## config.mk

```make
export PLATFORM = asap7
export DESIGN_NAME = apb_bridge_arbiter_flat
export DESIGN_NICKNAME = d
export VERILOG_FILES = /design/src/rtl/apb_bridge_arbiter_pkg.sv /design/src/rtl/apb_bridge_arbiter_if.sv /design/src/rtl/apb_bridge_arbiter_rr_pick.sv /design/src/rtl/apb_bridge_arbiter.sv /design/src/flat_wrapper.sv
export SDC_FILE = /design/constraint.sdc
export NUM_CORES = 1
export LEC_CHECK = 0
export BUFFER_PORTS_ARGS = -buffer_cell BUFx2_ASAP7_75t_R
export CAP_MARGIN = 25
export CORE_MARGIN = 1
export CORE_UTILIZATION = 53
export CORNER = BC
export CTS_CLUSTER_SIZE = 28
export DETAILED_ROUTE_END_ITERATION = 8
export PLACE_DENSITY = 0.93
export SETUP_SLACK_MARGIN = 15.0
export SYNTH_ARGS = -nofsm -noshare
export SYNTH_HDL_FRONTEND = slang
export SYNTH_SLANG_ARGS = --single-unit
```

## constraint.sdc

```tcl
# times in ps, capacitances in fF
create_clock -name hclk -period 471 [get_ports hclk]
set_input_delay 94.2 -clock hclk [delete_from_list [all_inputs] [get_ports hclk]]
set_output_delay 94.2 -clock hclk [all_outputs]
set_load 2 [all_outputs]
```

## src/rtl/apb_bridge_arbiter_pkg.sv

```systemverilog
// Shared types for the APB bridge arbiter: FSM encoding, lock limit and an index-width helper.
package apb_arb_pkg;

    typedef enum logic [1:0] {
        ST_IDLE  = 2'd0,
        ST_ISSUE = 2'd1,
        ST_WAIT  = 2'd2,
        ST_DONE  = 2'd3
    } state_t;

    localparam int LOCK_MAX = 16;

    // Ceiling log2, never below 1 so a vector of this width always exists.
    function automatic int clog2(input int v);
        int r;
        r = 0;
        for (int i = 0; i < 31; i++) begin
            if ((1 << i) < v) r = i + 1;
        end
        return (r < 1) ? 1 : r;
    endfunction

endpackage

```

## src/rtl/apb_bridge_arbiter_if.sv

```systemverilog
// Requester and bridge signal bundle for apb_bridge_arbiter; m_lock exists only when APB_ARB_LOCK_EN is defined.
interface apb_bridge_arbiter_if #(
    parameter int NUM_MASTERS = 4,
    parameter int ADDR_W      = 32,
    parameter int DATA_W      = 32
);
    // Requesters hold m_req until their one-cycle m_done; br_valid is a single-cycle strobe and
    // the bridge answers with a single-cycle br_done (m_err/m_rdata are valid only with m_done).
    logic [NUM_MASTERS-1:0]        m_req;
    logic [NUM_MASTERS*ADDR_W-1:0] m_addr;
    logic [NUM_MASTERS-1:0]        m_write;
    logic [NUM_MASTERS*DATA_W-1:0] m_wdata;
    logic [NUM_MASTERS-1:0]        m_gnt;
    logic [NUM_MASTERS-1:0]        m_done;
    logic                          m_err;
    logic [DATA_W-1:0]             m_rdata;
    logic                          br_valid;
    logic [ADDR_W-1:0]             br_haddr;
    logic                          br_hwrite;
    logic [DATA_W-1:0]             br_hwdata;
    logic                          br_done;
    logic [DATA_W-1:0]             br_rdata;
`ifdef APB_ARB_LOCK_EN
    logic [NUM_MASTERS-1:0]        m_lock;

    modport master (
        input  m_req, m_addr, m_write, m_wdata, m_lock, br_done, br_rdata,
        output m_gnt, m_done, m_err, m_rdata, br_valid, br_haddr, br_hwrite, br_hwdata
    );
    modport slave (
        output m_req, m_addr, m_write, m_wdata, m_lock, br_done, br_rdata,
        input  m_gnt, m_done, m_err, m_rdata, br_valid, br_haddr, br_hwrite, br_hwdata
    );
`else
    modport master (
        input  m_req, m_addr, m_write, m_wdata, br_done, br_rdata,
        output m_gnt, m_done, m_err, m_rdata, br_valid, br_haddr, br_hwrite, br_hwdata
    );
    modport slave (
        output m_req, m_addr, m_write, m_wdata, br_done, br_rdata,
        input  m_gnt, m_done, m_err, m_rdata, br_valid, br_haddr, br_hwrite, br_hwdata
    );
`endif

endinterface

```

## src/rtl/apb_bridge_arbiter_rr_pick.sv

```systemverilog
// Combinational round-robin picker: first request strictly after the pointer, wrapping around.
module rr_pick
    import apb_arb_pkg::*;
#(
    parameter int NUM_MASTERS = 4,
    parameter int IDX_W       = 2
) (
    input  logic [NUM_MASTERS-1:0] i_req,
    input  logic [IDX_W-1:0]       i_ptr,
    output logic [NUM_MASTERS-1:0] o_gnt,
    output logic [IDX_W-1:0]       o_idx,
    output logic                   o_any
);

    logic [IDX_W-1:0] w_sel;

    // Walk from the farthest candidate to the nearest so the nearest match is the last write.
    always_comb begin
        o_gnt = '0;
        o_idx = '0;
        o_any = 1'b0;
        w_sel = '0;
        for (int k = NUM_MASTERS; k >= 1; k--) begin
            w_sel = IDX_W'((int'(i_ptr) + k) % NUM_MASTERS);
            if (i_req[w_sel]) begin
                o_gnt        = '0;
                o_gnt[w_sel] = 1'b1;
                o_idx        = w_sel;
                o_any        = 1'b1;
            end
        end
    end

endmodule

```

## src/rtl/apb_bridge_arbiter.sv

```systemverilog
// Round-robin arbiter feeding one AHB-to-APB bridge from NUM_MASTERS requesters, all outputs registered.
// Optional APB_ARB_LOCK_EN adds m_lock: a locked winner keeps the bridge for up to LOCK_MAX grants.
module apb_bridge_arbiter
    import apb_arb_pkg::*;
#(
    parameter int NUM_MASTERS    = 4,
    parameter int ADDR_W         = 32,
    parameter int DATA_W         = 32,
    parameter int TIMEOUT_CYCLES = 64
) (
    input  logic                 hclk,
    input  logic                 hreset,
    apb_bridge_arbiter_if.master bus,
    output state_t               o_dbg_state
);

    localparam int IDX_W = clog2(NUM_MASTERS);
    localparam int CNT_W = clog2(TIMEOUT_CYCLES);

    state_t                 r_state, w_nxt_state;
    logic [NUM_MASTERS-1:0] r_gnt, w_nxt_gnt;
    logic [NUM_MASTERS-1:0] r_done, w_nxt_done;
    logic                   r_err, w_nxt_err;
    logic [DATA_W-1:0]      r_rdata, w_nxt_rdata;
    logic                   r_valid, w_nxt_valid;
    logic [ADDR_W-1:0]      r_haddr, w_nxt_haddr;
    logic                   r_hwrite, w_nxt_hwrite;
    logic [DATA_W-1:0]      r_hwdata, w_nxt_hwdata;
    logic [CNT_W-1:0]       r_cnt, w_nxt_cnt;
    logic [IDX_W-1:0]       r_ptr, w_nxt_ptr;
    logic [IDX_W-1:0]       r_win, w_nxt_win;
    logic [NUM_MASTERS-1:0] w_pick_oh;
    logic [IDX_W-1:0]       w_pick_idx;
    logic                   w_pick_any;
`ifdef APB_ARB_LOCK_EN
    localparam int LOCK_W = clog2(LOCK_MAX);
    logic [LOCK_W-1:0]      r_lock_cnt, w_nxt_lock_cnt;
`endif

    rr_pick #(
        .NUM_MASTERS (NUM_MASTERS),
        .IDX_W       (IDX_W)
    ) u_pick (
        .i_req (bus.m_req),
        .i_ptr (r_ptr),
        .o_gnt (w_pick_oh),
        .o_idx (w_pick_idx),
        .o_any (w_pick_any)
    );

    always_ff @(posedge hclk) begin
        if (hreset) r_state <= ST_IDLE;
        else        r_state <= w_nxt_state;
    end

    always_comb begin
        w_nxt_state  = r_state;
        w_nxt_gnt    = r_gnt;
        w_nxt_done   = '0;
        w_nxt_err    = 1'b0;
        w_nxt_rdata  = r_rdata;
        w_nxt_valid  = 1'b0;
        w_nxt_haddr  = r_haddr;
        w_nxt_hwrite = r_hwrite;
        w_nxt_hwdata = r_hwdata;
        w_nxt_cnt    = r_cnt;
        w_nxt_ptr    = r_ptr;
        w_nxt_win    = r_win;
`ifdef APB_ARB_LOCK_EN
        w_nxt_lock_cnt = r_lock_cnt;
`endif
        case (r_state)
            ST_IDLE: begin
                if (w_pick_any) begin
                    w_nxt_state = ST_ISSUE;
                    w_nxt_gnt   = w_pick_oh;
                    w_nxt_valid = 1'b1;
                    w_nxt_win   = w_pick_idx;
                    for (int i = 0; i < NUM_MASTERS; i++) begin
                        if (w_pick_oh[i]) begin
                            w_nxt_haddr  = bus.m_addr[i*ADDR_W +: ADDR_W];
                            w_nxt_hwrite = bus.m_write[i];
                            w_nxt_hwdata = bus.m_wdata[i*DATA_W +: DATA_W];
                        end
                    end
                end
            end
            ST_ISSUE: begin
                w_nxt_state = ST_WAIT;
                w_nxt_cnt   = '0;
            end
            ST_WAIT: begin
                // A completion arriving on the last allowed cycle beats the timeout.
                if (bus.br_done) begin
                    w_nxt_state = ST_DONE;
                    w_nxt_gnt   = '0;
                    w_nxt_done  = r_gnt;
                    w_nxt_rdata = bus.br_rdata;
                end else if (r_cnt == CNT_W'(TIMEOUT_CYCLES - 1)) begin
                    w_nxt_state = ST_DONE;
                    w_nxt_gnt   = '0;
                    w_nxt_done  = r_gnt;
                    w_nxt_err   = 1'b1;
                    w_nxt_rdata = '0;
                end else begin
                    w_nxt_cnt = r_cnt + 1'b1;
                end
            end
            ST_DONE: begin
                w_nxt_state = ST_IDLE;
`ifdef APB_ARB_LOCK_EN
                // Parking the pointer just before the winner makes it the next pick unconditionally.
                if (bus.m_lock[r_win] && bus.m_req[r_win] &&
                    (r_lock_cnt < LOCK_W'(LOCK_MAX - 1))) begin
                    w_nxt_ptr      = (r_win == '0) ? IDX_W'(NUM_MASTERS - 1) : r_win - 1'b1;
                    w_nxt_lock_cnt = r_lock_cnt + 1'b1;
                end else begin
                    w_nxt_ptr      = r_win;
                    w_nxt_lock_cnt = '0;
                end
`else
                w_nxt_ptr = r_win;
`endif
            end
            default: w_nxt_state = ST_IDLE;
        endcase
    end

    always_ff @(posedge hclk) begin
        if (hreset) begin
            r_gnt    <= '0;
            r_done   <= '0;
            r_err    <= 1'b0;
            r_rdata  <= '0;
            r_valid  <= 1'b0;
            r_haddr  <= '0;
            r_hwrite <= 1'b0;
            r_hwdata <= '0;
            r_cnt    <= '0;
            r_ptr    <= IDX_W'(NUM_MASTERS - 1);
            r_win    <= '0;
        end else begin
            r_gnt    <= w_nxt_gnt;
            r_done   <= w_nxt_done;
            r_err    <= w_nxt_err;
            r_rdata  <= w_nxt_rdata;
            r_valid  <= w_nxt_valid;
            r_haddr  <= w_nxt_haddr;
            r_hwrite <= w_nxt_hwrite;
            r_hwdata <= w_nxt_hwdata;
            r_cnt    <= w_nxt_cnt;
            r_ptr    <= w_nxt_ptr;
            r_win    <= w_nxt_win;
        end
    end

`ifdef APB_ARB_LOCK_EN
    always_ff @(posedge hclk) begin
        if (hreset) r_lock_cnt <= '0;
        else        r_lock_cnt <= w_nxt_lock_cnt;
    end
`endif

    assign bus.m_gnt     = r_gnt;
    assign bus.m_done    = r_done;
    assign bus.m_err     = r_err;
    assign bus.m_rdata   = r_rdata;
    assign bus.br_valid  = r_valid;
    assign bus.br_haddr  = r_haddr;
    assign bus.br_hwrite = r_hwrite;
    assign bus.br_hwdata = r_hwdata;
    assign o_dbg_state   = r_state;

endmodule
```

## src/flat_wrapper.sv

```systemverilog
// flat-port wrapper written by rule: the top's interface ports become plain ports
module apb_bridge_arbiter_flat import apb_arb_pkg::*;
#(
    parameter int NUM_MASTERS    = 4,
    parameter int ADDR_W         = 32,
    parameter int DATA_W         = 32,
    parameter int TIMEOUT_CYCLES = 64
)
  (hclk, hreset, o_dbg_state, bus_m_req, bus_m_addr, bus_m_write, bus_m_wdata, bus_br_done, bus_br_rdata, bus_m_gnt, bus_m_done, bus_m_err, bus_m_rdata, bus_br_valid, bus_br_haddr, bus_br_hwrite, bus_br_hwdata);
  apb_bridge_arbiter_if #(.NUM_MASTERS(NUM_MASTERS), .ADDR_W(ADDR_W), .DATA_W(DATA_W)) bus_i ();
  input  logic hclk;
  input  logic hreset;
  output state_t o_dbg_state;
  input wire logic [$bits(bus_i.m_req)-1:0] bus_m_req;
  input wire logic [$bits(bus_i.m_addr)-1:0] bus_m_addr;
  input wire logic [$bits(bus_i.m_write)-1:0] bus_m_write;
  input wire logic [$bits(bus_i.m_wdata)-1:0] bus_m_wdata;
  input wire logic [$bits(bus_i.br_done)-1:0] bus_br_done;
  input wire logic [$bits(bus_i.br_rdata)-1:0] bus_br_rdata;
  output wire logic [$bits(bus_i.m_gnt)-1:0] bus_m_gnt;
  output wire logic [$bits(bus_i.m_done)-1:0] bus_m_done;
  output wire logic [$bits(bus_i.m_err)-1:0] bus_m_err;
  output wire logic [$bits(bus_i.m_rdata)-1:0] bus_m_rdata;
  output wire logic [$bits(bus_i.br_valid)-1:0] bus_br_valid;
  output wire logic [$bits(bus_i.br_haddr)-1:0] bus_br_haddr;
  output wire logic [$bits(bus_i.br_hwrite)-1:0] bus_br_hwrite;
  output wire logic [$bits(bus_i.br_hwdata)-1:0] bus_br_hwdata;
  assign bus_i.m_req = bus_m_req;
  assign bus_i.m_addr = bus_m_addr;
  assign bus_i.m_write = bus_m_write;
  assign bus_i.m_wdata = bus_m_wdata;
  assign bus_i.br_done = bus_br_done;
  assign bus_i.br_rdata = bus_br_rdata;
  assign bus_m_gnt = bus_i.m_gnt;
  assign bus_m_done = bus_i.m_done;
  assign bus_m_err = bus_i.m_err;
  assign bus_m_rdata = bus_i.m_rdata;
  assign bus_br_valid = bus_i.br_valid;
  assign bus_br_haddr = bus_i.br_haddr;
  assign bus_br_hwrite = bus_i.br_hwrite;
  assign bus_br_hwdata = bus_i.br_hwdata;
  apb_bridge_arbiter #(.NUM_MASTERS(NUM_MASTERS), .ADDR_W(ADDR_W), .DATA_W(DATA_W), .TIMEOUT_CYCLES(TIMEOUT_CYCLES)) u_core (.hclk(hclk), .hreset(hreset), .bus(bus_i), .o_dbg_state(o_dbg_state));
endmodule
```

## asap7_excerpts/config.mk

```make
# Some lines of asap7/config.mk
# The design's config.mk overrides what is set with ?=.
export DONT_USE_CELLS          = *x1p*_ASAP7* *xp*_ASAP7*
export DONT_USE_CELLS          += SDF* ICG*
export MIN_ROUTING_LAYER       ?= M2
export MIN_CLK_ROUTING_LAYER   ?= M4
export MAX_ROUTING_LAYER       ?= M7
```

## asap7_excerpts/tech.lef

```lef
# Some lines of asap7/lef/asap7_tech_1x_201209.lef
LAYER M1
  TYPE ROUTING ;
  DIRECTION VERTICAL ;
  PITCH 0.036 ;
  WIDTH 0.018 ;
END M1
LAYER M2
  TYPE ROUTING ;
  DIRECTION HORIZONTAL ;
  WIDTH 0.018 ;
  PITCH 0.045 0.036 ;
END M2
LAYER M3
  TYPE ROUTING ;
  DIRECTION VERTICAL ;
  PITCH 0.036 ;
  WIDTH 0.018 ;
END M3
LAYER M4
  TYPE ROUTING ;
  DIRECTION HORIZONTAL ;
  PITCH 0.048 ;
  WIDTH 0.024 ;
END M4
LAYER M5
  TYPE ROUTING ;
  DIRECTION VERTICAL ;
  PITCH 0.048 ;
  WIDTH 0.024 ;
END M5
LAYER M6
  TYPE ROUTING ;
  DIRECTION HORIZONTAL ;
  PITCH 0.064 ;
  WIDTH 0.032 ;
END M6
LAYER M7
  TYPE ROUTING ;
  DIRECTION VERTICAL ;
  PITCH 0.064 ;
  WIDTH 0.032 ;
  TYPE ROUTING ;
  DIRECTION VERTICAL ;
END M7
# Some lines of asap7/lef/asap7sc7p5t_28_R_1x_220121a.lef
SITE asap7sc7p5t
  CLASS CORE ;
  SIZE 0.054 BY 0.270 ;
END asap7sc7p5t
```

## asap7_excerpts/setRC.tcl

```tcl
# Some lines of asap7/setRC.tcl
# kohm/um and fF/um, for estimates until the routed wires are extracted.
set_layer_rc -layer M2 -resistance 4.62311E-02 -capacitance 1.84542E-01
set_layer_rc -layer M3 -resistance 3.63251E-02 -capacitance 1.53955E-01
set_layer_rc -layer M4 -resistance 2.03083E-02 -capacitance 1.89434E-01
set_layer_rc -layer M5 -resistance 1.93005E-02 -capacitance 1.71593E-01
set_layer_rc -layer M6 -resistance 1.18619E-02 -capacitance 1.76146E-01
set_layer_rc -layer M7 -resistance 1.25311E-02 -capacitance 1.47030E-01
set_wire_rc -signal -resistance 3.23151E-02 -capacitance 1.73323E-01
set_wire_rc -clock -resistance 5.13971E-02 -capacitance 1.44549E-01
```

## asap7_excerpts/cells.lib

```liberty
/* Parts of the Liberty data used for synthesis and timing (excerpt, values as in the source). It
   holds, for a selection of cell families, the type with the most instances after synthesis (run
   1). Some cells of the worst setup path after synthesis (run 1) are included. Delay tables are
   given for some arcs of that path, cut to the rows and columns near its slews and loads. Of an
   arc's conditions, only those that set its delay on the path are kept. Units and nominal
   conditions, the same in each file, are given once. Everything else is left out. */
/* asap7/lib/NLDM/asap7sc7p5t_AO_RVT_FF_nldm_211120.lib.gz */
library (asap7sc7p5t_AO_RVT_FF_nldm_211120) {
  delay_model : table_lookup;
  capacitive_load_unit (1,ff);
  leakage_power_unit : "1pW";
  time_unit : "1ps";
  voltage_unit : "1V";
  nom_temperature : 0;
  nom_voltage : 0.77;
  operating_conditions (PVT_0P77V_0C) {
    process : 1;
    temperature : 0;
    voltage : 0.77;
  }
  lu_table_template (delay_template_7x7_x1) {
    variable_1 : input_net_transition;
    variable_2 : total_output_net_capacitance;
  }
  cell (AO21x1_ASAP7_75t_R) {
    area : 0.08748;
    leakage_power () {
      value : 82.0151;
    }
    pin (Y) {
      direction : output;
      function : "(A1 * A2) + (B)";
      timing () {
        related_pin : "A2";
        timing_sense : positive_unate;
        timing_type : combinational;
        cell_rise (delay_template_7x7_x1) {
          index_1 ("5, 10");
          index_2 ("0.72, 1.44");
          values ( \
            "12.3905, 14.6609", \
            "13.773, 16.0403" \
          );
        }
      }
    }
    pin (A1) {
      direction : input;
      capacitance : 0.620008;
    }
    pin (A2) {
      direction : input;
      capacitance : 0.634173;
    }
    pin (B) {
      direction : input;
      capacitance : 0.634463;
    }
  }
}
/* asap7/lib/NLDM/asap7sc7p5t_INVBUF_RVT_FF_nldm_220122.lib.gz */
library (asap7sc7p5t_INVBUF_RVT_FF_nldm_211120) {
  lu_table_template (delay_template_7x7_x1) {
    variable_1 : input_net_transition;
    variable_2 : total_output_net_capacitance;
  }
  cell (BUFx6f_ASAP7_75t_R) {
    area : 0.1458;
    pin (Y) {
      direction : output;
      function : "A";
      timing () {
        related_pin : "A";
        timing_sense : positive_unate;
        timing_type : combinational;
        cell_fall (delay_template_7x7_x1) {
          index_1 ("5, 10, 20");
          index_2 ("5.76, 11.52");
          values ( \
            "13.293, 16.0337", \
            "14.9841, 17.745", \
            "18.0847, 20.795" \
          );
        }
      }
    }
    pin (A) {
      direction : input;
      capacitance : 1.33316;
    }
  }
  cell (INVx1_ASAP7_75t_R) {
    area : 0.04374;
    leakage_power () {
      value : 32.6162;
    }
    pin (Y) {
      direction : output;
      function : "!A";
    }
    pin (A) {
      direction : input;
      capacitance : 0.683716;
    }
  }
}
/* asap7/lib/NLDM/asap7sc7p5t_OA_RVT_FF_nldm_211120.lib.gz */
library (asap7sc7p5t_OA_RVT_FF_nldm_211120) {
  lu_table_template (delay_template_7x7_x1) {
    variable_1 : input_net_transition;
    variable_2 : total_output_net_capacitance;
  }
  cell (OA21x2_ASAP7_75t_R) {
    area : 0.10206;
    leakage_power () {
      value : 118.393;
    }
    pin (Y) {
      direction : output;
      function : "(A1 * B) + (A2 * B)";
      timing () {
        related_pin : "A1";
        timing_sense : positive_unate;
        timing_type : combinational;
        cell_rise (delay_template_7x7_x1) {
          index_1 ("5, 10");
          index_2 ("1.44, 2.88");
          values ( \
            "15.7801, 18.3333", \
            "17.2546, 19.8084" \
          );
        }
      }
    }
    pin (A1) {
      direction : input;
      capacitance : 0.618357;
    }
    pin (A2) {
      direction : input;
      capacitance : 0.64849;
    }
    pin (B) {
      direction : input;
      capacitance : 0.636321;
    }
  }
  cell (OAI22x1_ASAP7_75t_R) {
    area : 0.1458;
    pin (Y) {
      direction : output;
      function : "(!A1 * !A2) + (!B1 * !B2)";
      timing () {
        related_pin : "B2";
        timing_sense : negative_unate;
        timing_type : combinational;
        when : "(A1 * A2 * !B1)";
        cell_rise (delay_template_7x7_x1) {
          index_1 ("5, 10, 20");
          index_2 ("0.72, 1.44");
          values ( \
            "9.09198, 10.9648", \
            "10.5679, 12.4544", \
            "13.3828, 15.5821" \
          );
        }
      }
    }
    pin (A1) {
      direction : input;
      capacitance : 1.19764;
    }
    pin (A2) {
      direction : input;
      capacitance : 1.33519;
    }
    pin (B1) {
      direction : input;
      capacitance : 1.10439;
    }
    pin (B2) {
      direction : input;
      capacitance : 1.24926;
    }
  }
}
/* asap7/lib/NLDM/asap7sc7p5t_SIMPLE_RVT_FF_nldm_211120.lib.gz */
library (asap7sc7p5t_SIMPLE_RVT_FF_nldm_250407) {
  lu_table_template (delay_template_7x7) {
    variable_1 : input_net_transition;
    variable_2 : total_output_net_capacitance;
  }
  cell (AND3x2_ASAP7_75t_R) {
    area : 0.10206;
    pin (Y) {
      direction : output;
      function : "(A * B * C)";
      timing () {
        related_pin : "C";
        timing_sense : positive_unate;
        timing_type : combinational;
        cell_rise (delay_template_7x7) {
          index_1 ("10, 20, 40");
          index_2 ("1.44, 2.88");
          values ( \
            "21.5565, 24.4839", \
            "22.8341, 25.763", \
            "24.8464, 27.8319" \
          );
        }
      }
    }
    pin (A) {
      direction : input;
      capacitance : 0.654126;
    }
    pin (B) {
      direction : input;
      capacitance : 0.612335;
    }
    pin (C) {
      direction : input;
      capacitance : 0.645518;
    }
  }
  cell (OR2x2_ASAP7_75t_R) {
    area : 0.08748;
    pin (Y) {
      direction : output;
      function : "(A) + (B)";
      timing () {
        related_pin : "B";
        timing_sense : positive_unate;
        timing_type : combinational;
        cell_rise (delay_template_7x7) {
          index_1 ("10, 20");
          index_2 ("1.44, 2.88, 5.76");
          values ( \
            "15.043, 17.3886, 21.5341", \
            "17.8193, 20.1622, 24.3099" \
          );
        }
      }
    }
    pin (A) {
      direction : input;
      capacitance : 0.574119;
    }
    pin (B) {
      direction : input;
      capacitance : 0.572042;
    }
  }
}
/* asap7/lib/NLDM/asap7sc7p5t_SEQ_RVT_FF_nldm_220123.lib */
library (asap7sc7p5t_SEQ_RVT_FF_nldm_220123) {
  cell (DFFHQNx1_ASAP7_75t_R) {
    area : 0.2916;
    leakage_power () {
      value : 150.698;
    }
    pin (QN) {
      direction : output;
      function : "IQN";
    }
    pin (CLK) {
      direction : input;
      capacitance : 0.52201;
    }
    pin (D) {
      direction : input;
      capacitance : 0.62135;
    }
    ff (IQN,IQNN) {
      clocked_on : "CLK";
      next_state : "!D";
    }
  }
}
```

# [Yosys cells after proc, flatten, opt, wreduce, memory -nomap -nowiden]
# Index checks and enable logic that the tools add are counted.
[classes] n_addsub=5 multipliers=0 div=0 magnitude_cmp=8 n_eq_ne=8 shift=0 muxes=57 n_bitwise=2 reduce_logical=18
[op_table] op="$mux 32" count=10
[op_table] op="$mux 4" count=9
[op_table] op="$mux 1" count=18
[op_table] op="$mux 2" count=7
[op_table] op="$lt 2x3->1 const B" count=4
[op_table] op="$mux 6" count=2
[op_table] op="$pmux 6 s2" count=1
[op_table] op="$reduce_and 3->1" count=3
[op_table] op="$bmux 1 s2" count=4
[op_table] op="$demux 1 s2" count=4
[op_table] op="$ge 2x1->1 const B" count=4
[op_table] op="$pmux 2 s4" count=1
[op_table] op="$pmux 4 s2" count=1
[op_table] op="$add 6x1->6 const B" count=1
[op_table] op="$eq 6x6->1 const B" count=1
[op_table] op="$ne 2x2->1 const B" count=3
[op_table] op="$reduce_and 2->1" count=3
[op_table] op="$reduce_bool 2->1" count=3
[op_table] op="$add 2x1->2 const B" count=2
[op_table] op="$add 2x2->2 const B" count=2
[op_table] op="$eq 2x2->1 const B" count=2
[op_table] op="$logic_and 1x1->1" count=4
[op_table] op="$reduce_bool 4->1" count=1
[op_table] op="$reduce_or 2->1" count=2
[op_table] op="other kinds (5)" count=6
[word_totals] regBits=119 latchBits=0 ram_bits=0 romBits=0 input_bits=299 word_cells=110 mem_count=0

# [Longest topological paths before layout]
# Gate-level depths: netlist (run 1).
[depth] word_depth=13 ltp_mapped=9 ltp_nobuf=6

# [Cells and area by module]
# A second synthesis (run 1) with hierarchy kept.
[hier_totals] cells_unflattened=982 hier_area_um2=110.881
[by_module_without_submodules] mod="apb_bridge_arbiter" n_inst=1 cells_per_inst=949 area_each_um2=107.586 seq_area_each_um2=34.700
[by_module_without_submodules] mod="rr_pick" n_inst=1 cells_per_inst=33 area_each_um2=3.295 seq_area_each_um2=0.000

# [Worst setup path after synthesis (run 1)]
# OpenSTA, ideal clock, no wires.
[synth_path] kind="in2reg" startpoint="input port bus_m_req[3]" endpoint="register u_core.r_haddr[25], in the netlist u_core.bus.br_haddr[25]" setup_ps=15.0 arrival_ps=238.0 path_slack_ps=218.0 stages=9 path_buffers=3 path_cell_list="BUFx6f -> OAI22x1 -> AND3x2 -> OR2x2 -> BUFx12f -> BUFx12f -> AO21x1 -> OA211x2 -> OA21x2"
[synth_via] elab_chain_len=9
[synth_lines] item="from (decl)" line_no="flat_wrapper.sv:14" text="input wire logic [$bits(bus_i.m_req)-1:0] bus_m_req;"
[synth_lines] item="$bmux 1 s2" line_no="apb_bridge_arbiter_rr_pick.sv:25" text="if (i_req[w_sel]) begin"
[synth_lines] item="$mux 1 (implied by the code)" line_no="apb_bridge_arbiter_rr_pick.sv:25"
[synth_lines] item="$mux 4 (4 in a row)" line_no="apb_bridge_arbiter_rr_pick.sv:25"
[synth_lines] item="$mux 32 (3 in a row)" line_no="apb_bridge_arbiter.sv:80" text="if (w_pick_oh[i]) begin"
[synth_lines] item="to (signal assigned)" line_no="apb_bridge_arbiter.sv:148" text="r_haddr <= w_nxt_haddr;"
[synth_lines] item="to (decl)" line_no="apb_bridge_arbiter.sv:26" text="logic [ADDR_W-1:0] r_haddr, w_nxt_haddr;"
# Parallel ways exist; a longest one is shown, timed or not. The select of a mux whose other input is x is not followed.
# A chain may end at the register's enable or synchronous reset.

# [Worst setup path after layout (run 1)]
[layout_path] startpoint="input port bus_m_req[3]" endpoint="register u_core.r_haddr[18], in the netlist u_core.bus.br_haddr[18]"
# The elaborated chain is that of the path after synthesis.

# [Use of the excerpt's cells after synthesis (run 1)]
[synth_cells_by_type] lib_cell="AO21x1" count=172 total_area_um2=15.047
[synth_cells_by_type] lib_cell="OA21x2" count=143 total_area_um2=14.595
[synth_cells_by_type] lib_cell="DFFHQNx1" count=119 total_area_um2=34.700
[synth_cells_by_type] lib_cell="INVx1" count=118 total_area_um2=5.161
[synth_cells_by_type] lib_cell="OR2x2" count=66 total_area_um2=5.774
[synth_cells_by_type] lib_cell="BUFx6f" count=4 total_area_um2=0.583
[synth_cells_by_type] lib_cell="OAI22x1" count=2 total_area_um2=0.292
[synth_cells_by_type] lib_cell="AND3x2" count=1 total_area_um2=0.102
[synth_cells_by_type] lib_cell="types not in the excerpt (22)" count=334 total_area_um2=32.120
[synth_cells_by_type] lib_cell="all cells" count=959 total_area_um2=108.373

# [Worst setup path after synthesis (run 1), arc by arc]
# OpenSTA, ideal clock, no wires.
[synth_path_start] kind="in2reg" input_arrival_ps=94.2
[synth_path_arcs] lib_cell="BUFx6f" pins="A to Y" edge_in_out="fall to fall" input_slew_ps=0.0 output_load_fF=7.60 cell_delay_ps=12.5
[synth_path_arcs] lib_cell="OAI22x1" pins="B2 to Y" edge_in_out="fall to rise" input_slew_ps=9.8 output_load_fF=0.65 cell_delay_ps=10.3
[synth_path_arcs] lib_cell="AND3x2" pins="C to Y" edge_in_out="rise to rise" input_slew_ps=15.5 output_load_fF=2.80 cell_delay_ps=25.0
[synth_path_arcs] lib_cell="OR2x2" pins="B to Y" edge_in_out="rise to rise" input_slew_ps=14.5 output_load_fF=3.18 cell_delay_ps=19.1
[synth_path_arcs] lib_cell="BUFx12f" pins="A to Y" edge_in_out="rise to rise" input_slew_ps=12.9 output_load_fF=16.18 cell_delay_ps=17.2
[synth_path_arcs] lib_cell="BUFx12f" pins="A to Y" edge_in_out="rise to rise" input_slew_ps=13.2 output_load_fF=6.34 cell_delay_ps=14.3
[synth_path_arcs] lib_cell="AO21x1" pins="A2 to Y" edge_in_out="rise to rise" input_slew_ps=7.5 output_load_fF=0.57 cell_delay_ps=12.6
[synth_path_arcs] lib_cell="OA211x2" pins="A2 to Y" edge_in_out="rise to rise" input_slew_ps=6.9 output_load_fF=0.61 cell_delay_ps=17.7
[synth_path_arcs] lib_cell="OA21x2" pins="A1 to Y" edge_in_out="rise to rise" input_slew_ps=7.8 output_load_fF=0.62 cell_delay_ps=15.1
[synth_capture] arrival_ps=238.0 required_ps=456.0 path_slack_ps=218.0

==> results of run 1 <==
[final cells by class]
type                            instances  area [um2]
Clock buffer                           23        5.06
Clock inverter                          8        1.25
Fill cell                             998        59.4
Inverter                              121        5.37
Multi-Input combinational cell        636        60.7
Sequential cell                       119        34.7
Tap cell                              104        3.03
Timing Repair Buffer                  415        30.6
[per-layer routing]
layer	wire (um)	up-vias
M5	249	2
M7	0	-
M1	-	3888
M3	1320	982
M6	0	0
M4	642	230
M2	947	4971
[stage by stage]
stage                     power, W  setup slack, ps  hold WS [ps]  instance area [um2]  util (%)
after floorplan            0.00108              218          43.6                  108         -
after CTS                  0.00173              193          40.7                  141      70.3
after global placement     0.00123              144          42.5                  134      67.2
final                      0.00174              176          40.8                  141      70.3
after detailed placement   0.00123              141          42.9                  134      67.2
after global routing       0.00178              177          42.3                  141      70.3
[state kept, by name (all words and copies together), names as in the netlist]
| signal | cells |
|---|---|
| u_core.bus.br_haddr | 32 |
| u_core.bus.br_hwdata | 32 |
| u_core.bus.m_rdata | 32 |
| u_core.r_cnt | 6 |
| u_core.bus.m_done | 4 |
| u_core.bus.m_gnt | 4 |
| u_core.o_dbg_state | 2 |
| u_core.r_ptr | 2 |
| u_core.r_win | 2 |
| u_core.bus.br_hwrite | 1 |
| u_core.bus.br_valid | 1 |
| u_core.bus.m_err | 1 |
[how the worst min path moves through the flow]
stage               slack, ps                 from              endpoint  cells after the start
floorplan                  44  u_core.bus.m_gnt[0]   u_core.bus.m_gnt[0]                      2
global placement           42  u_core.bus.m_gnt[2]  u_core.bus.m_done[2]                      2
detailed placement         43  u_core.bus.m_gnt[1]  u_core.bus.m_done[1]                      2
CTS                        41  u_core.bus.m_gnt[1]  u_core.bus.m_done[1]                      2
global route               42  u_core.bus.m_gnt[0]  u_core.bus.m_done[0]                      2
finish                     41  u_core.bus.m_gnt[1]  u_core.bus.m_done[1]                      2
[where the power goes]
group	switching [W]	total [W]	internal, W
Clock	0.000185	0.000502	0.000318
Sequential	0.0000297	0.000530	0.000500
Combinational	0.000310	0.000705	0.000395
Total	0.000524	0.00174	0.00121
[synthesized netlist by cell type, drive strengths merged]
library cell / count / area (um2)
OA211: 69 / 8.05
OR3: 13 / 1.15
AND2: 102 / 8.92
AO32: 2 / 0.233
NOR2: 41 / 3.70
AND3: 10 / 0.889
INV: 121 / 5.35
AO22: 1 / 0.146
OR2: 66 / 5.77
AO221: 1 / 0.146
AOI21: 3 / 0.350
OAI21: 5 / 0.583
BUF: 83 / 7.74
NAND2: 2 / 0.175
OR4: 2 / 0.204
AO21: 172 / 15.0
OAI22: 2 / 0.292
NAND3: 1 / 0.160
OA21: 143 / 14.6
XOR2: 1 / 0.160
DFFHQN: 119 / 34.7
[critical path, cell delays in order]
cell and delay [ps]:
BUFx2_ASAP7_75t_R 22, NOR2x1_ASAP7_75t_R 11, OA211x2_ASAP7_75t_R 27, OR2x2_ASAP7_75t_R 48, AO21x1_ASAP7_75t_R 41, OA211x2_ASAP7_75t_R 23, OA21x2_ASAP7_75t_R 18
[cells by family after synthesis]
kind of cell	after synthesis	share of synthesized area (%)
compound gates	398	36.4
buf+inv	204	12.1
simple gates	237	19.4
flops	119	32.0
xor+xnor	1	0.148
==> qor_table.md, run 1 <==
| Metric | Reported | Unit |
|---|---|---|
| Total setup violations reported at the end of the flow | 0 | - |
| Detailed router's first-iteration violation count | 192 | - |
| Commonest cells after routing, fill and taps aside | BUFx2_ASAP7_75t_R, AO21x1_ASAP7_75t_R, OA21x2_ASAP7_75t_R | - |
| Required @ worst endpoint | 524 | ps |
| Number of clock sinks seen by CTS | 119 | - |
| CTS tree | built | - |
| Number of global-route vias before repair | 9458 | - |
| Total number of H-tree levels | 4 | - |
| Number of optimization iterations in the first detailed-route pass | 4 | - |
| RSZ-0062 raised after global routing | no | - |
| Data arrival time at the worst-slack endpoint | 348 | ps |
| Mean instance size in the synthesized netlist | 0.113 | um2 |
| Post-layout minimum cycle time | 295 | ps |
| Clock tree buffer depth | 2 | - |
| Final slew viol count | 0 | - |
| Worst setup path startpoint | bus_m_req[3] | - |
| Netlist area before placement | 108 | um2 |
| Count of antenna diodes in the layout | 0 | - |
| M3 usage | 25.0 | % |
| Clock-pin slew on the worst setup and hold paths | 12 | ps |
| Destination of the critical timing path | u_core.bus.br_haddr[18] | - |
| Grt M4 use | 9.69 | % |
| Share of the yosys chip area belonging to registers | 32.0 | % |
| Top achievable clock speed | 3390 | MHz |
| Via count | 10100 | - |
| GR Layer Usage M2 | 28.9 | % |
| TritonCTS Buffers | 17 | - |
| Slew HR | 18.6 | % |
| Register bit count reported by yosys | 119 | - |
| Minimum setup slack among reg-to-reg paths | 177 | ps |
| Critical register-to-register path endpoint | u_core.bus.br_haddr[18] | - |
| DRC Markers | 0 | - |
| Routed WL per cell | 2.22 | um |
| Count of input and output buffers | 407 | - |
| Total grt overflow | 0 | - |
| Peak supply drop | 3820 | uV |
| Maximum fanout count along the critical path | 65 | - |
| Syn. warnings | 1 | - |
| Final period utilization | 62.7 | % |
| Number of gates resized after CTS | 0 | - |
| Num rows | 52 | - |
| Net count, final | 1609 | - |
| Ratio of total power to cell area | 12300 | nW/um2 |
| Pin count of the biggest net entering global routing | 67 | - |
| Most common library cell in the layout ignoring fill and taps | BUFx2_ASAP7_75t_R | - |
| Slew at the pin closest to its max-slew limit | 261 | ps |
| Postcts setup bufs | 0 | - |
| Aggregate global-route resource usage | 14.1 | % |
| R2r startpoint | u_core.r_ptr[1] | - |
| Busiest layer in global routing | M2 | - |
| Number of placed instances with taps included | 1395 | - |
| Max-cap viol count | 0 | - |
| Clock insertion delay at the later pin of the skew report | 61 | ps |
| Setup TNS Final | 0 | ps |
| Detail Placement HPWL | 2340 | um |
| Setup Crit Path Kind | input port to flip-flop | - |
| Hold-fix buffers at CTS | 0 | - |
| Outcome | finished, final reports clean | - |
| Root Driver | BUFx4_ASAP7_75t_R | - |
| Core region area | 200 | um2 |
| Finished Layout Cells | 1426 | - |
| Layout cell share with drive strength beyond 1 | 63.4 | % |
| Cell count of the worst reg-to-reg path | 6 | - |
| Unique cell type count in the Yosys netlist | 30 | - |
| Kind of end point of the critical path | flip-flop | - |
| Chip Width | 16.3 | um |
| Worst hold-check path type | flip-flop to flip-flop | - |
| Layout area overhead | 29.9 | % |
| Initial standard-cell utilization of the core | 54.1 | % |
| Nets in the synthesized netlist | 1258 | - |
| IO Count | 408 | - |
| Total wire length | 3160 | um |
| Global-route wire length before repair | 4780 | um |
| Hold Violations, Final | 0 | - |
| Number of vias per cell | 7.06 | - |
| Chip height | 16.3 | um |
| Final GP Congestion | 0.595 | - |
| Largest clock skew in the final design | 3.32 | ps |
| Antenna viol nets, final | 0 | - |
| Leak Pwr | 93.3 | nW |
| Gate count of the mapped netlist | 959 | - |
| Critical path launch point type | input port | - |
| Area of the die | 266 | um2 |
Note: power is estimated with default switching activity, not from simulation.
==> run 2, diff against run 1 <==
--- a/config.mk
+++ b/config.mk
@@ -5,14 +5,15 @@
 export SDC_FILE = /design/constraint.sdc
 export NUM_CORES = 1
 export LEC_CHECK = 0
+export ABC_AREA = 1
 export BUFFER_PORTS_ARGS = -buffer_cell BUFx2_ASAP7_75t_R
 export CAP_MARGIN = 25
 export CORE_MARGIN = 1
-export CORE_UTILIZATION = 53
+export CORE_UTILIZATION = 51
 export CORNER = BC
 export CTS_CLUSTER_SIZE = 28
 export DETAILED_ROUTE_END_ITERATION = 8
-export PLACE_DENSITY = 0.93
+export PLACE_DENSITY = 0.87
 export SETUP_SLACK_MARGIN = 15.0
 export SYNTH_ARGS = -nofsm -noshare
 export SYNTH_HDL_FRONTEND = slang
==> constraint.sdc (replaced) <==
# times in ps, capacitances in fF
create_clock -name hclk -period 300 [get_ports hclk]
set_input_delay 60 -clock hclk [delete_from_list [all_inputs] [get_ports hclk]]
set_output_delay 60 -clock hclk [all_outputs]
set_load 2 [all_outputs]
==> qor_table.md, run 2 <==
| Metric | Reported | Unit | Change |
|---|---|---|---|
| Outcome | finished, final reports clean | - |  |
| M3 usage | 25.4 | % | +0.42 points |
| Core region area | 249 | um2 | +25% |
| Pin count of the biggest net entering global routing | 66 | - | -1.5% |
| Peak supply drop | 7520 | uV | +97% |
| Netlist area before placement | 131 | um2 | +20% |
| Via count | 11600 | - | +15% |
| Number of placed instances with taps included | 1658 | - | +19% |
| Hold Violations, Final | 0 | - | unchanged |
| Maximum fanout count along the critical path | 64 | - | -1.5% |
| Slew HR | 53.8 | % | +35 points |
| Count of input and output buffers | 407 | - | unchanged |
| Nets in the synthesized netlist | 1476 | - | +17% |
| Cell type with the largest total area after synthesis | DFFHQNx1_ASAP7_75t_R | - |  |
| Parity-gate share of the synthesized area counting xor and xnor cells | 0.246 | % | +0.098 points |
| Setup Crit Path Kind | flip-flop to flip-flop | - |  |
| Final GP Congestion | 0.603 | - | +1.3% |
| Net count, final | 1870 | - | +16% |
| CTS tree | built | - |  |
| Gate count of the mapped netlist | 1177 | - | +23% |
| Main combinational cell family by area after synthesis | compound AO/OA/AOI/OAI gates | - |  |
| Fraction of registers with async set/reset | 0 | % | unchanged |
| Ratio of total power to cell area | 18200 | nW/um2 | +47% |
| Area share of the largest cell type after synthesis | 26.6 | % | -5.4 points |
| Root Driver | BUFx4_ASAP7_75t_R | - |  |
| Simple-Gate Fraction of Synth Area | 24.3 | % | +5.0 points |
| Top-count cell post-synth | INVx1_ASAP7_75t_R | - |  |
| Max-cap viol count | 0 | - | unchanged |
| Global-route wire length before repair | 5520 | um | +15% |
| Commonest cells after routing, fill and taps aside | BUFx2_ASAP7_75t_R, INVx1_ASAP7_75t_R, NOR2x1_ASAP7_75t_R | - |  |
| Slew at the pin closest to its max-slew limit | 148 | ps | -113 ps |
| Clock-pin slew on the worst setup and hold paths | 14 | ps | +2 ps |
| Layout cell share with drive strength beyond 1 | 35.0 | % | -28 points |
| Leading register cell type out of synthesis | DFFHQNx1_ASAP7_75t_R | - |  |
| Mean instance size in the synthesized netlist | 0.111 | um2 | -1.9% |
| DRC Markers | 0 | - | unchanged |
| Share of the yosys chip area belonging to registers | 26.6 | % | -5.4 points |
| Grt M4 use | 5.37 | % | -4.3 points |
| Setup TNS Final | 0 | ps | unchanged |
| Fraction of the mapped netlist area in adder cells | 0 | % | unchanged |
| RSZ-0062 raised after global routing | yes | - |  |
| Register bit count reported by yosys | 119 | - | unchanged |
| Initial standard-cell utilization of the core | 52.3 | % | -1.8 points |
| Area of the die | 324 | um2 | +22% |
| Kind of end point of the critical path | flip-flop | - |  |
| Total wire length | 3690 | um | +17% |
| Data arrival time at the worst-slack endpoint | 349 | ps | about the same |
| Number of optimization iterations in the first detailed-route pass | 4 | - | unchanged |
| Busiest layer in global routing | M2 | - |  |
| Largest clock skew in the final design | 5.57 | ps | +2.25 ps |
| Chip height | 18.0 | um | +10% |
| TritonCTS Buffers | 17 | - | unchanged |
| Final period utilization | 96.1 | % |  |
| Area fraction in compound gates after synthesis | 34.9 | % | -1.5 points |
| Count of antenna diodes in the layout | 0 | - | unchanged |
| Finished Layout Cells | 1700 | - | +19% |
| Top achievable clock speed | 3470 | MHz |  |
| Layout area overhead | 31.7 | % |  |
| Post-layout utilization of the core | 68.9 | % | -1.4 points |
| Clock tree buffer depth | 2 | - | unchanged |
| Number of vias per cell | 6.83 | - | -3.3% |
| IO Count | 408 | - | unchanged |
| Antenna viol nets, final | 0 | - | unchanged |
| Syn. warnings | 1 | - | unchanged |
| Num rows | 58 | - | +12% |
| Most numerous cell types in the synthesized netlist | INVx1_ASAP7_75t_R, NOR2x1_ASAP7_75t_R, OAI21x1_ASAP7_75t_R | - |  |
| Detail Placement HPWL | 2900 | um | +24% |
| Largest cells by area after synthesis | DFFHQNx1_ASAP7_75t_R, OAI21x1_ASAP7_75t_R, AOI21x1_ASAP7_75t_R | - |  |
| Total number of H-tree levels | 4 | - | unchanged |
| Leak Pwr | 95.7 | nW | +2.6% |
| Critical path launch point type | flip-flop | - |  |
| Routed WL per cell | 2.17 | um | -2.2% |
| Unique cell type count in the Yosys netlist | 27 | - | -10% |
| Post-layout minimum cycle time | 288 | ps |  |
| Number of global-route vias before repair | 11000 | - | +17% |
| Hold-fix buffers at CTS | 0 | - | unchanged |
| Total grt overflow | 0 | - | unchanged |
| Aggregate global-route resource usage | 13.3 | % | -0.82 points |
| Number of clock sinks seen by CTS | 119 | - | unchanged |
| Most common library cell in the layout ignoring fill and taps | BUFx2_ASAP7_75t_R | - |  |
| Final slew viol count | 0 | - | unchanged |
| Worst hold-check path type | input port to flip-flop | - |  |
| Clock insertion delay at the later pin of the skew report | 64 | ps | +3 ps |
| Total setup violations reported at the end of the flow | 0 | - | unchanged |
| Required @ worst endpoint | 361 | ps | -163 ps |
| Detailed router's first-iteration violation count | 194 | - | +1.0% |
| GR Layer Usage M2 | 27.8 | % | -1.2 points |
| Chip Width | 18.0 | um | +10% |
==> run 2: cell types whose count changed after synthesis, moves of 67 or more <==
| cell | previous run | this run |
|---|---|---|
| AOI21x1_ASAP7_75t_R | 3 | 136 |
| NOR3x1_ASAP7_75t_R | 0 | 67 |
| AO21x1_ASAP7_75t_R | 172 | 74 |
| OA211x2_ASAP7_75t_R | 69 | 1 |
| OAI21x1_ASAP7_75t_R | 5 | 145 |
| INVx1_ASAP7_75t_R | 118 | 259 |
| NOR2x1_ASAP7_75t_R | 39 | 153 |
| OA21x2_ASAP7_75t_R | 143 | 10 |
==> run 2: cells by family (layout without fill, tap and decap cells) <==
family / Yosys count / in the layout
buf+inv: 347 / 754
simple gates: 305 / 305
xor+xnor: 2 / 2
flops: 119 / 119
compound gates: 404 / 404
==> run 2: final cells by class <==
cell class / count / area [um2]
sequential: 119 / 34.7
fill: 1208 / 77.6
timing repair buffer: 461 / 36.6
clock buffer: 24 / 6.07
clock inverter: 8 / 1.56
multi-input combinational: 711 / 78.1
inverter: 261 / 11.4
tap: 116 / 3.38
==> run 2: worst paths after layout <==
kind | cells after the start | startpoint | to | slack (ps)
setup / recovery | 12 | u_core.r_ptr[0] | u_core.bus.br_hwdata[9] | 12
hold reg to reg | 2 | u_core.bus.m_gnt[0] | u_core.bus.m_done[0] | 45
setup reg to reg | 12 | u_core.r_ptr[0] | u_core.bus.br_hwdata[9] | 12
hold / removal | 3 | bus_m_wdata[106] | u_core.bus.br_hwdata[10] | 11
==> run 2: critical path: stages, from the launching register on <==
cell and delay [ps]:
DFFHQNx2_ASAP7_75t_R 53, BUFx3_ASAP7_75t_R 21, NAND2x1_ASAP7_75t_R 11, OAI21x1_ASAP7_75t_R 17, NAND2x1_ASAP7_75t_R 15, OAI21x1_ASAP7_75t_R 15, INVx2_ASAP7_75t_R 18, AOI21x1_ASAP7_75t_R 12
OAI21x1_ASAP7_75t_R 17, BUFx24_ASAP7_75t_R 28, NOR2x1_ASAP7_75t_R 22, OAI21x1_ASAP7_75t_R 11, AOI21x1_ASAP7_75t_R 8
==> run 2: repair_timing <==
item	CTS	global route
gates resized for setup	0	10
endpoints found under the setup margin	0	65
setup buffers	0	9
==> run 2: routing by layer <==
| metal | part of all wire (%) | wire length, um |
|---|---|---|
| M7 | 0 | 0 |
| M6 | 0 | 0 |
| M5 | 9.5 | 351 |
| M4 | 13 | 479 |
| M3 | 46 | 1680 |
| M2 | 32 | 1180 |
==> run 2: per-stage QoR <==
step | hold slack, ps | power [W] | instance area [um2] | setup WS, ps
after detailed placement | 45.2 | 0.00219 | 163 | 15.6
after floorplan | 44.1 | 0.00185 | 131 | 30.3
final | 11.0 | 0.00313 | 172 | 11.7
after CTS | 9.09 | 0.00310 | 170 | 21.2
after global routing | 9.05 | 0.00321 | 172 | 2.01
after global placement | 44.9 | 0.00217 | 163 | 20.4
==> run 2: power by group <==
part | internal [W] | switching (W)
clock | 0.000609 | 0.000321
combinational | 0.000559 | 0.000808
sequential | 0.000773 | 0.0000588
==> run 3, diff against run 2 <==
--- a/config.mk
+++ b/config.mk
@@ -14,7 +14,9 @@
 export CTS_CLUSTER_SIZE = 28
 export DETAILED_ROUTE_END_ITERATION = 8
 export PLACE_DENSITY = 0.87
+export RECOVER_POWER = 100
 export SETUP_SLACK_MARGIN = 15.0
+export SLEW_MARGIN = 0
 export SYNTH_ARGS = -nofsm -noshare
 export SYNTH_HDL_FRONTEND = slang
 export SYNTH_SLANG_ARGS = --single-unit
==> qor_table.md, run 3 (synthesized netlist as in run 2, its figures left out) <==
| Metric | Reported | Unit | Change |
|---|---|---|---|
| Comb power frac | 43.7 | % | about the same |
| Maximum cell stage delay along the critical path | 53 | ps | about the same |
| Post-layout utilization of the core | 68.8 | % | about the same |
| Critical path buffer and inverter count | 3 | - | unchanged |
| Worst hold-check path type | input port to flip-flop | - |  |
| Ordered cell list for the critical path | BUFx3 -> NAND2x1 -> OAI21x1 -> NAND2x1 -> OAI21x1 -> INVx2 -> AOI21x1 -> OAI21x1 -> BUFx24 -> NOR2x1 -> OAI21x1 -> AOI21x1 | - |  |
| Most common library cell in the layout ignoring fill and taps | BUFx2_ASAP7_75t_R | - |  |
| Number of optimization iterations in the first detailed-route pass | 4 | - | unchanged |
| Final period utilization | 98.6 | % | +2.5 points |
| Largest clock skew in the final design | 5.83 | ps | +0.263 ps |
| Worst path top cell family by delay | compound AO/OA/AOI/OAI gates | - |  |
| Chip Width | 18.0 | um | unchanged |
| Power dissipated by switching net loads | 0.00119 | W | about the same |
| Routed WL per cell | 2.17 | um | about the same |
| Detailed router's first-iteration violation count | 184 | - | -5.2% |
| Clock Power Share | 29.7 | % | about the same |
| Total of fill cells in the finished design | 1212 | - | +0.33% |
| Area taken by multi-input logic gates | 78.0 | um2 | about the same |
| Core region area | 249 | um2 | unchanged |
| Outcome | finished, final reports clean | - |  |
| Chip height | 18.0 | um | unchanged |
| Root Driver | BUFx4_ASAP7_75t_R | - |  |
| Seq. cell area | 34.7 | um2 | about the same |
| Most Frequent Cell on Critical Path | OAI21x1_ASAP7_75t_R | - |  |
| Clock-pin slew on the worst setup and hold paths | 14 | ps | about the same |
| Maximum fanout count along the critical path | 64 | - | unchanged |
| Aggregate global-route resource usage | 13.3 | % | unchanged |
| Fraction of power spent switching nets | 38.0 | % | about the same |
| Required @ worst endpoint | 360 | ps | about the same |
| Slowest stage cell, crit path | DFFHQNx1_ASAP7_75t_R | - |  |
| Ratio of total power to cell area | 18200 | nW/um2 | about the same |
| Critical path launch point type | flip-flop | - |  |
| Slew HR | 50.4 | % | -3.4 points |
| DRC Markers | 0 | - | unchanged |
| TritonCTS Buffers | 17 | - | unchanged |
| Total grt overflow | 0 | - | unchanged |
| M3 WL | 1680 | um | -0.12% |
| Setup Crit Path Kind | flip-flop to flip-flop | - |  |
| Kind of end point of the critical path | flip-flop | - |  |
| Number of placed instances with taps included | 1658 | - | unchanged |
| Number of vias per cell | 6.85 | - | +0.28% |
| Slew at the pin closest to its max-slew limit | 159 | ps | +10.9 ps |
| Net count, final | 1870 | - | unchanged |
| Hold Violations, Final | 0 | - | unchanged |
| Count of antenna diodes in the layout | 0 | - | unchanged |
| Number of global-route vias before repair | 11000 | - | unchanged |
| Num rows | 58 | - | unchanged |
| Area of the die | 324 | um2 | unchanged |
| Total routed wire length on the M2 layer | 1160 | um | -1.2% |
| Initial standard-cell utilization of the core | 52.3 | % | unchanged |
| Total wire length | 3690 | um | about the same |
| RSZ-0062 raised after global routing | yes | - |  |
| Internal power | 0.00194 | W | about the same |
| Finished Layout Cells | 1700 | - | unchanged |
| Commonest cells after routing, fill and taps aside | BUFx2_ASAP7_75t_R, INVx1_ASAP7_75t_R, NOR2x1_ASAP7_75t_R | - |  |
| Post-layout minimum cycle time | 296 | ps | +7.41 ps |
| Leak Pwr | 95.4 | nW | -0.29% |
| Global-route wire length before repair | 5520 | um | unchanged |
| Layout cell share with drive strength beyond 1 | 34.8 | % | -0.13 points |
| Detail Placement HPWL | 2900 | um | unchanged |
| Count of input and output buffers | 407 | - | unchanged |
| Data arrival time at the worst-slack endpoint | 355 | ps | +6 ps |
| Pin count of the biggest net entering global routing | 66 | - | unchanged |
| Clock insertion delay at the later pin of the skew report | 64 | ps | about the same |
| Total number of H-tree levels | 4 | - | unchanged |
| Top achievable clock speed | 3380 | MHz | -2.5% |
| Number of clock sinks seen by CTS | 119 | - | unchanged |
| Final slew viol count | 0 | - | unchanged |
| Clock tree buffer depth | 2 | - | unchanged |
| Via count | 11600 | - | +0.28% |
| M4 wire length | 496 | um | +3.5% |
| CTS tree | built | - |  |
| Final hold slack | 11.6 | ps | +0.608 ps |
| Final instance area | 172 | um2 | about the same |
| Final GP Congestion | 0.603 | - | unchanged |
| Antenna viol nets, final | 0 | - | unchanged |
| IO Count | 408 | - | unchanged |
| Max-cap viol count | 0 | - | unchanged |
| Sequential share of power | 26.6 | % | about the same |
| Peak supply drop | 7630 | uV | +1.4% |
| Cell area reported after detailed placement | 163 | um2 | unchanged |
| Total setup violations reported at the end of the flow | 0 | - | unchanged |
| Layout area overhead | 31.5 | % | about the same |
[run 3: per-stage QoR]
step	setup WS, ps	TNS [ps]	total power, W
CTS	21.2	0	0.00310
detailed placement	15.6	0	0.00219
global placement	20.4	0	0.00217
floorplan	30.3	0	0.00185
finish	4.25	0	0.00313
global route	-2.30	-5.54	0.00321
[run 3: power groups by stage]
stage          sequential (W)  clock (W)  combinational (W)
6_report             0.000831   0.000930            0.00137
5_1_grt              0.000836   0.000952            0.00142
4_1_cts              0.000831   0.000931            0.00134
3_5_place_dp         0.000849          0            0.00134
3_3_place_gp         0.000848          0            0.00132
2_1_floorplan        0.000840          0            0.00101
[run 3: path summary, 6_finish.rpt]
check                           start                  endpoint  slack, ps  cells past startpoint
setup / recovery      u_core.r_ptr[0]  u_core.bus.br_hwdata[21]          4                     12
hold / removal       bus_m_wdata[106]  u_core.bus.br_hwdata[10]         12                      3
setup reg to reg      u_core.r_ptr[0]  u_core.bus.br_hwdata[21]          4                     12
hold reg to reg   u_core.bus.m_gnt[2]      u_core.bus.m_done[2]         45                      2
[run 3: cell type report]
type / count / share of cell area, %
clock buffers: 24 / 3.53
clock inverters: 8 / 0.909
inverters: 261 / 6.67
multi-input cells: 711 / 45.4
flip-flops and latches: 119 / 20.2
well taps: 116 / 1.97
repair buffers: 461 / 21.3
[run 3: what timing repair did]
action	CTS	global route
resized for setup	0	10
endpoints found under the setup margin	0	65
setup buffers	0	9
hold buffers	0	0
[run 3: metal layers]
layer,track usage (%),share of wire (%)
M7,0,0
M6,0,0
M5,7.11,9.5
M4,5.37,13
M3,25.4,46
M2,27.8,31
[run 3: worst min-delay path, cell delays in order]
cell,delay [ps]
BUFx2_ASAP7_75t_R,11
AOI21x1_ASAP7_75t_R,8
AOI21x1_ASAP7_75t_R,7
